==> config.mk <==
export PLATFORM = ihp-sg13g2
export DESIGN_NAME = mem_bus_arbiter
export DESIGN_NICKNAME = d
export VERILOG_FILES = /design/src/rtl/mem_bus_arbiter.sv
export SDC_FILE = /design/constraint.sdc
export NUM_CORES = 1
export LEC_CHECK = 0
export BUFFER_PORTS_ARGS = -buffer_cell sg13g2_buf_4
export CORE_MARGIN = 25
export CORE_UTILIZATION = 31
export DETAILED_ROUTE_END_ITERATION = 10
export GPL_TIMING_DRIVEN = 0
export MAX_ROUTING_LAYER = Metal4
export PLACE_DENSITY = 0.78
export SETUP_SLACK_MARGIN = 0.15
export SLEW_MARGIN = 25
export SYNTH_ARGS = -nofsm -noshare
export SYNTH_HDL_FRONTEND = slang
export SYNTH_SLANG_ARGS = --single-unit
==> constraint.sdc <==
create_clock -name clk -period 0.8 [get_ports clk]
set_input_delay 0.04 -clock clk [delete_from_list [all_inputs] [get_ports clk]]
set_output_delay 0.04 -clock clk [all_outputs]
set_load 0.005 [all_outputs]
==> src/rtl/mem_bus_arbiter.sv <==
// Two-master arbiter in front of a single-port RAM: registered grant, round-robin on ties, MAX_HOLD preemption.
// Define MEM_ARB_FIXED_PRIO_EN to make M0 always win contention and be exempt from preemption.
module mem_bus_arbiter #(
    parameter int ADDR_W   = 9,
    parameter int DATA_W   = 16,
    parameter int MAX_HOLD = 4
) (
    input  logic              clk,
    input  logic              reset,
    input  logic [1:0]        m0_cmd,
    input  logic [ADDR_W-1:0] m0_addr,
    input  logic [DATA_W-1:0] m0_wdata,
    output logic              m0_gnt,
    output logic              m0_rvalid,
    output logic [DATA_W-1:0] m0_rdata,
    input  logic [1:0]        m1_cmd,
    input  logic [ADDR_W-1:0] m1_addr,
    input  logic [DATA_W-1:0] m1_wdata,
    output logic              m1_gnt,
    output logic              m1_rvalid,
    output logic [DATA_W-1:0] m1_rdata,
    output logic [1:0]        mem_cmd,
    output logic [ADDR_W-1:0] mem_addr,
    output logic [DATA_W-1:0] mem_wdata,
    input  logic [DATA_W-1:0] mem_rdata
);

    localparam logic [1:0] CMD_NONE  = 2'b00;
    localparam logic [1:0] CMD_READ  = 2'b01;
    localparam logic [1:0] CMD_WRITE = 2'b10;

    localparam int              HOLD_W    = (MAX_HOLD > 1) ? $clog2(MAX_HOLD) : 1;
    localparam logic [HOLD_W-1:0] HOLD_LAST = HOLD_W'(MAX_HOLD - 1);

    typedef enum logic [1:0] {
        IDLE = 2'b00,
        OWN0 = 2'b01,
        OWN1 = 2'b10
    } state_t;

    state_t              state_reg, state_next;
    logic                last_owner_reg, last_owner_next;  // 0 = M0, 1 = M1
    logic [HOLD_W-1:0]   hold_cnt_reg, hold_cnt_next;
    logic                rd_pend_reg;
    logic                rd_owner_reg;

    logic [1:0]          cmd_in [2];
    logic [1:0]          req;
    logic [1:0]          gnt;
    logic [1:0]          rvalid;
    logic [DATA_W-1:0]   rdata [2];
    logic                hold_full;
    logic                tie_to_m1;
    logic                preempt0;
    logic                preempt1;

    assign cmd_in[0] = m0_cmd;
    assign cmd_in[1] = m1_cmd;

    // Code 11 is not a request, so it can neither win arbitration nor reach the RAM.
    for (genvar gi = 0; gi < 2; gi++) begin : g_master
        assign req[gi]    = (cmd_in[gi] == CMD_READ) || (cmd_in[gi] == CMD_WRITE);
        assign rvalid[gi] = rd_pend_reg && (rd_owner_reg == 1'(gi));
        assign rdata[gi]  = rvalid[gi] ? mem_rdata : '0;
    end

    assign gnt[0]    = (state_reg == OWN0);
    assign gnt[1]    = (state_reg == OWN1);
    assign m0_gnt    = gnt[0];
    assign m1_gnt    = gnt[1];
    assign m0_rvalid = rvalid[0];
    assign m1_rvalid = rvalid[1];
    assign m0_rdata  = rdata[0];
    assign m1_rdata  = rdata[1];

    assign hold_full = (hold_cnt_reg == HOLD_LAST);

`ifdef MEM_ARB_FIXED_PRIO_EN
    assign tie_to_m1 = 1'b0;
    assign preempt0  = 1'b0;
`else
    assign tie_to_m1 = ~last_owner_reg;
    assign preempt0  = req[1] & hold_full;
`endif
    assign preempt1  = req[0] & hold_full;

    always_comb begin
        state_next      = state_reg;
        last_owner_next = last_owner_reg;
        hold_cnt_next   = hold_cnt_reg;
        case (state_reg)
            IDLE: begin
                if (req[0] && req[1]) begin
                    state_next = tie_to_m1 ? OWN1 : OWN0;
                end else if (req[0]) begin
                    state_next = OWN0;
                end else if (req[1]) begin
                    state_next = OWN1;
                end
            end
            OWN0: begin
                last_owner_next = 1'b0;
                if (!req[0]) begin
                    state_next = req[1] ? OWN1 : IDLE;
                end else if (preempt0) begin
                    state_next = OWN1;
                end
            end
            OWN1: begin
                last_owner_next = 1'b1;
                if (!req[1]) begin
                    state_next = req[0] ? OWN0 : IDLE;
                end else if (preempt1) begin
                    state_next = OWN0;
                end
            end
            default: state_next = IDLE;
        endcase

        // Saturating run length of the current ownership stint.
        if ((state_next != state_reg) || (state_reg == IDLE)) begin
            hold_cnt_next = '0;
        end else if (!hold_full) begin
            hold_cnt_next = hold_cnt_reg + HOLD_W'(1);
        end
    end

    always_comb begin
        mem_cmd   = CMD_NONE;
        mem_addr  = '0;
        mem_wdata = '0;
        if (gnt[0]) begin
            mem_cmd   = req[0] ? m0_cmd : CMD_NONE;
            mem_addr  = m0_addr;
            mem_wdata = m0_wdata;
        end else if (gnt[1]) begin
            mem_cmd   = req[1] ? m1_cmd : CMD_NONE;
            mem_addr  = m1_addr;
            mem_wdata = m1_wdata;
        end
    end

    always_ff @(posedge clk) begin
        if (reset) begin
            state_reg      <= IDLE;
            last_owner_reg <= 1'b1;
            hold_cnt_reg   <= '0;
            rd_pend_reg    <= 1'b0;
            rd_owner_reg   <= 1'b0;
        end else begin
            state_reg      <= state_next;
            last_owner_reg <= last_owner_next;
            hold_cnt_reg   <= hold_cnt_next;
            rd_pend_reg    <= (mem_cmd == CMD_READ);
            rd_owner_reg   <= gnt[1];
        end
    end

endmodule

==> results.txt, run 1 <==
----------------------------------------------------
[Yosys]
  Main combinational cell family by area after synthesis ... simple AND/OR/NAND/NOR gates
  Gate count after technology mapping ... 142
  Area share of xor/xnor cells in the synthesized design ... 0.0367
  Sequential cell area fraction in the yosys report ... 0.217
  Average cell area after synthesis ... 11.2 µm²
  Area share of the leading cell type in the synthesized netlist ... 0.217
  Proportion of synthesized area in mux cells ... 0
  Post-synth cell types ... 19
  Area share of and/or/nand/nor cells after synthesis ... 0.351
  Most area-consuming cells after synthesis ... sg13g2_dfrbpq_1, sg13g2_and2_1, sg13g2_a22oi_1, sg13g2_inv_1, sg13g2_buf_2
  Number of warning messages in the yosys log ... 1
  Fraction of the mapped netlist area in compound gates ... 0.222
  Yosys top cell by area ... sg13g2_dfrbpq_1
  Primary FF master, synth ... sg13g2_dfrbpq_1
  Register bit count reported by yosys ... 7
  Cell area after synthesis ... 0.00158 mm²

[GRT]
  Largest net degree at the start of global routing ... 9

[Die]
  Chip height ... 121 µm
  Initial core utilization ... 0.328
  Top-level port count ... 135
  Cell Rows ... 18
  Overall die width ... 121 µm

[Clock network]
  Clock Tree Buf Depth ... 2
  Clk sinks ... 7
  CTS Root Buffer Type ... sg13g2_buf_4
  CTS hold repair buffers ... 0
  CTS H-tree depth ... 1
  Clock buffer count from CTS ... 3

[Status]
  Last stage reached ... global routing (5_1_grt)
  Outcome ... did not finish
  Error that stopped the run ... [ERROR DPL-0038] Utilization greater than 100%, impossible to legalize

[Placed design]
  Routability congestion estimate from global placement ... 0.749
  Post-detailed-placement half-perimeter wirelength ... 7.52 mm
  Post-placement setup slack ... -0.404 ns
  IO buf count ... 134

[STA]
  Pin type at the end of the worst path ... top-level output
  Worst-slack endpoint at the end of global-route timing repair ... mem_wdata[0]

----------------------------------------------------
[synth_stat cells, drive strengths merged (4+ instances only)]
master / instances
a22oi: 29
and2: 37
buf: 9
dfrbpq: 7
inv: 28
nand2: 4
nor2: 6
nor2b: 8
[timing repair]
item                                    in CTS
resized for setup                           87
setup buffers                               16
endpoints found under the setup margin      70
pin swaps                                   40
[cells by family after synthesis]
family	Yosys count
AOI/OAI and AO/OA	33
DFF	7
and+or+nand+nor	60
buffers and inverters	37
xor gates and xnor gates	4
other	1
[metrics by stage]
stage	hold WS, ns	setup TNS [ns]	area [µm²]	instances
4_1_cts	0.0274	-6.01	4620	310
2_1_floorplan	0.0959	0	1650	148
3_3_place_gp	0.193	-0.00494	3590	282
3_5_place_dp	0.195	-6.74	3650	290
==> inputs of run 2 (changes only) <==
--- a/config.mk
+++ b/config.mk
@@ -6,13 +6,11 @@
 export NUM_CORES = 1
 export LEC_CHECK = 0
 export BUFFER_PORTS_ARGS = -buffer_cell sg13g2_buf_4
-export CORE_MARGIN = 25
-export CORE_UTILIZATION = 31
+export CORE_AREA = 25 25 116 119
 export DETAILED_ROUTE_END_ITERATION = 10
+export DIE_AREA = 0 0 141 144
 export GPL_TIMING_DRIVEN = 0
-export MAX_ROUTING_LAYER = Metal4
-export PLACE_DENSITY = 0.78
-export SETUP_SLACK_MARGIN = 0.15
+export PLACE_DENSITY_LB_ADDON = 0.15
 export SLEW_MARGIN = 25
 export SYNTH_ARGS = -nofsm -noshare
 export SYNTH_HDL_FRONTEND = slang
==> constraint.sdc (replaced) <==
create_clock -name clk -period 1.05 [get_ports clk]
set_input_delay 0.0525 -clock clk [delete_from_list [all_inputs] [get_ports clk]]
set_output_delay 0.0525 -clock clk [all_outputs]
set_load 0.005 [all_outputs]
==> run 2 against run 1 <==
Effect of this change:
- the flow now finishes without violations
- area after synthesis unchanged
- synthesized cell count unchanged
==> results.txt, run 2 <==
----------------------------------------------------
[Final layout]
  Highest-count cells in the layout ignoring fill and taps ... sg13g2_buf_4, sg13g2_and2_1, sg13g2_a22oi_1
  Total area of sequential cells ... 347 µm²
  Fillers ... 510
  Net total in the final layout ... 380
  Final antenna diode count ... 0
  Final core utilization ... 0.494
  P&R area growth vs syn ... 155%
  Footprint of the multi-input gates ... 965 µm²
  Fraction of final layout cells sized beyond drive strength 1 ... 0.541
  Commonest non-fill, non-tap cell in the layout ... sg13g2_buf_4

[Critical path]
  Start point of the critical path ... state_reg[0]
  Cells traversed along the worst timing path ... nor2b_2 > buf_8 > buf_16 > buf_16 > buf_16 > a22oi_1 > inv_1 > buf_8
  Max incr delay on CP ... 0.19 ns
  Max FO, Critical Path ... 8
  Crit start category ... register
  R2R Setup Slk ... 0.15 ns
  Dominant cell type by count on the critical path ... sg13g2_buf_16
  Category of the critical setup timing path ... reg -> out
  Last element of the critical path ... mem_wdata[4]
  Reg-to-Reg End ... rd_pend_reg
  Count of cells along the worst register-to-register path ... 7
  Critical path data required time ... 1.00 ns
  Endpoint kind of the worst setup timing path ... output port
  CP max stage cell ... sg13g2_dfrbpq_2
  Arrival @ worst endpoint ... 0.97 ns
  Launching point of the worst reg2reg path ... state_reg[0]

[Power]
  Maximum ir drop on the vdd rail ... 1.89 mV
  Pwr/cell area ... 293 mW/mm²
  Leakage power figure ... 304 nW

[Yosys]
  Sequential cell area fraction in the yosys report ... 0.217 (unchanged)
  Cell area after synthesis ... 0.00158 mm² (unchanged)
  Most area-consuming cells after synthesis ... sg13g2_dfrbpq_1, sg13g2_and2_1, sg13g2_a22oi_1, sg13g2_inv_1, sg13g2_buf_2
  Average cell area after synthesis ... 11.2 µm² (unchanged)
  Number of warning messages in the yosys log ... 1 (unchanged)
  List of most frequent post-synthesis cells ... sg13g2_and2_1, sg13g2_a22oi_1, sg13g2_inv_1
  Area share of the leading cell type in the synthesized netlist ... 0.217 (unchanged)
  Register bit count reported by yosys ... 7 (unchanged)
  Yosys top cell by area ... sg13g2_dfrbpq_1
  Gate count after technology mapping ... 142 (unchanged)
  Post-synth cell types ... 19 (unchanged)
  Most frequently used cell type in the post-synthesis netlist ... sg13g2_and2_1
  Primary FF master, synth ... sg13g2_dfrbpq_1

[Clock network]
  Clock buffer count from CTS ... 3 (unchanged)
  CTS hold repair buffers ... 0 (unchanged)
  TritonCTS clock tree ... done
  Clock Latency Late Sink ... 0.16 ns
  Clk sinks ... 7 (unchanged)
  CTS Root Buffer Type ... sg13g2_buf_4
  Reg clk slew, reported paths ... 0.03 ns
  CTS H-tree depth ... 1 (unchanged)
  Clock Tree Buf Depth ... 2 (unchanged)

[Die]
  Chip height ... 144 µm (+19%)
  Cell Rows ... 24 (+6)
  Well tap count ... 0
  Overall die width ... 141 µm (+16%)
  Initial core utilization ... 0.193 (-0.134)
  Area of the die ... 0.0203 mm²
  Core box area ... 0.00819 mm²
  Top-level port count ... 135 (unchanged)

[STA]
  Fraction of the cycle the final worst path needs ... 0.972
  Pins over their fanout limit ... 0
  Unrepaired setup endpoints after global routing ... yes
  Min Tclk post-route ... 1.02 ns
  Worst Skew ... 0.000774 ns
  Final Hold Violating Endpoints ... 0
  Remaining max-slew budget at the tightest pin ... 0.933
  Post-route setup TNS ... 0 ns
  Worst slew pin tran ... 0.169 ns
  Final setup violation count ... 0
  Pins over their slew limit ... 0
  Max Clk Rate ... 980 MHz

[Placed design]
  Routability congestion estimate from global placement ... 0.628 (-16%)
  Post-detailed-placement half-perimeter wirelength ... 8.00 mm (+6.4%)
  IO buf count ... 134 (unchanged)

[Detailed routing]
  Average wire per cell in the routed design ... 29.2 µm
  Number of DRC markers after the initial detailed-route iteration ... 68
  Via-per-instance ratio ... 4.69
  Drt total wl ... 8.98 mm
  Number of iterations in the first detailed-routing pass ... 4
  DRC violation count after routing ... 0
  Count of vias placed by the detailed router ... 1441
  Post-route ant nets ... 0

[GRT]
  First-pass GRT wire length ... 12.2 mm
  Overflow left after global routing ... 0
  Global Route Usage Sum ... 0.0568
  Largest net degree at the start of global routing ... 9
  Vias in the first global route ... 1525
  Initial antenna violation count ... 0

[Worst hold path]
  Worst min-delay path category ... in -> reg
  Worst min-delay path startpoint ... reset

[Status]
  Outcome ... complete, no violations

[Run]
  Max-cap check violation count ... 0

----------------------------------------------------
## run 2: cell counts after synthesis
Identical to the previous run, type by type.
## run 2: cell families after synthesis
family / Yosys count / share of synthesized area
simple gates: 60 / 0.351
buf+inv: 37 / 0.170
compound gates: 33 / 0.222
flops: 7 / 0.217
xor+xnor: 4 / 0.0367
other cells: 1 / 0.00459
## run 2: area by class of cell
class,count,share of cell area
plain buffers,9,0.0413
repair buffers,155,0.571
tie cells,7,0.0126
clock buffers,3,0.0108
flip-flops and latches,7,0.0858
clock inverters,1,0.00135
inverters,28,0.0382
multi-input cells,97,0.239
## run 2: where the power goes
part / total, mW / internal [mW] / switching [mW]
registers: 0.390 / 0.381 / 0.00869
logic: 0.629 / 0.416 / 0.213
clock network: 0.165 / 0.107 / 0.0580
total: 1.18 / 0.904 / 0.280
## run 2: worst min path at each step
stage	endpoint	cells past startpoint
final	rd_pend_reg	2
after global routing	rd_pend_reg	2
after CTS	rd_pend_reg	2
after detailed placement	rd_pend_reg	2
after global placement	rd_pend_reg	2
after floorplan	rd_pend_reg	1
## run 2: what timing repair did
item	4_1_cts	5_1_grt
gates resized for setup	19	21
pin swaps	1	10
gates cloned	0	0
setup buffers	6	7
endpoints found under the setup margin	42	37
## run 2: stage by stage
stage | cells | hold WS, ns | power [mW] | setup slack (ns) | area (µm²)
after global routing | 307 | 0.0440 | 1.25 | -0.0648 | 4040
after global placement | 282 | 0.210 | 0.893 | 0.182 | 3570
final | 307 | 0.0436 | 1.18 | 0.0295 | 4040
after floorplan | 148 | 0.108 | 0.555 | 0.308 | 1630
after CTS | 300 | 0.0423 | 1.12 | 0.00421 | 3810
after detailed placement | 290 | 0.211 | 0.906 | -0.218 | 3630
## run 2: routing by layer
layer   wire length, µm  part of all wire  up-vias  track usage
Metal1                -                 -      790            -
Metal2             3990              0.44      639        0.120
Metal3             4950              0.55       12        0.108
Metal4               38            0.0042        0            0
Metal5                0                 0        -            0
## run 2: critical path: cells and delay by family (launching register included)
family | cells | cell delay, ns
buffers and inverters | 6 | 0.42
DFF | 1 | 0.19
and+or+nand+nor | 1 | 0.13
AOI/OAI and AO/OA | 1 | 0.05
(Power assumes the default switching activity.)
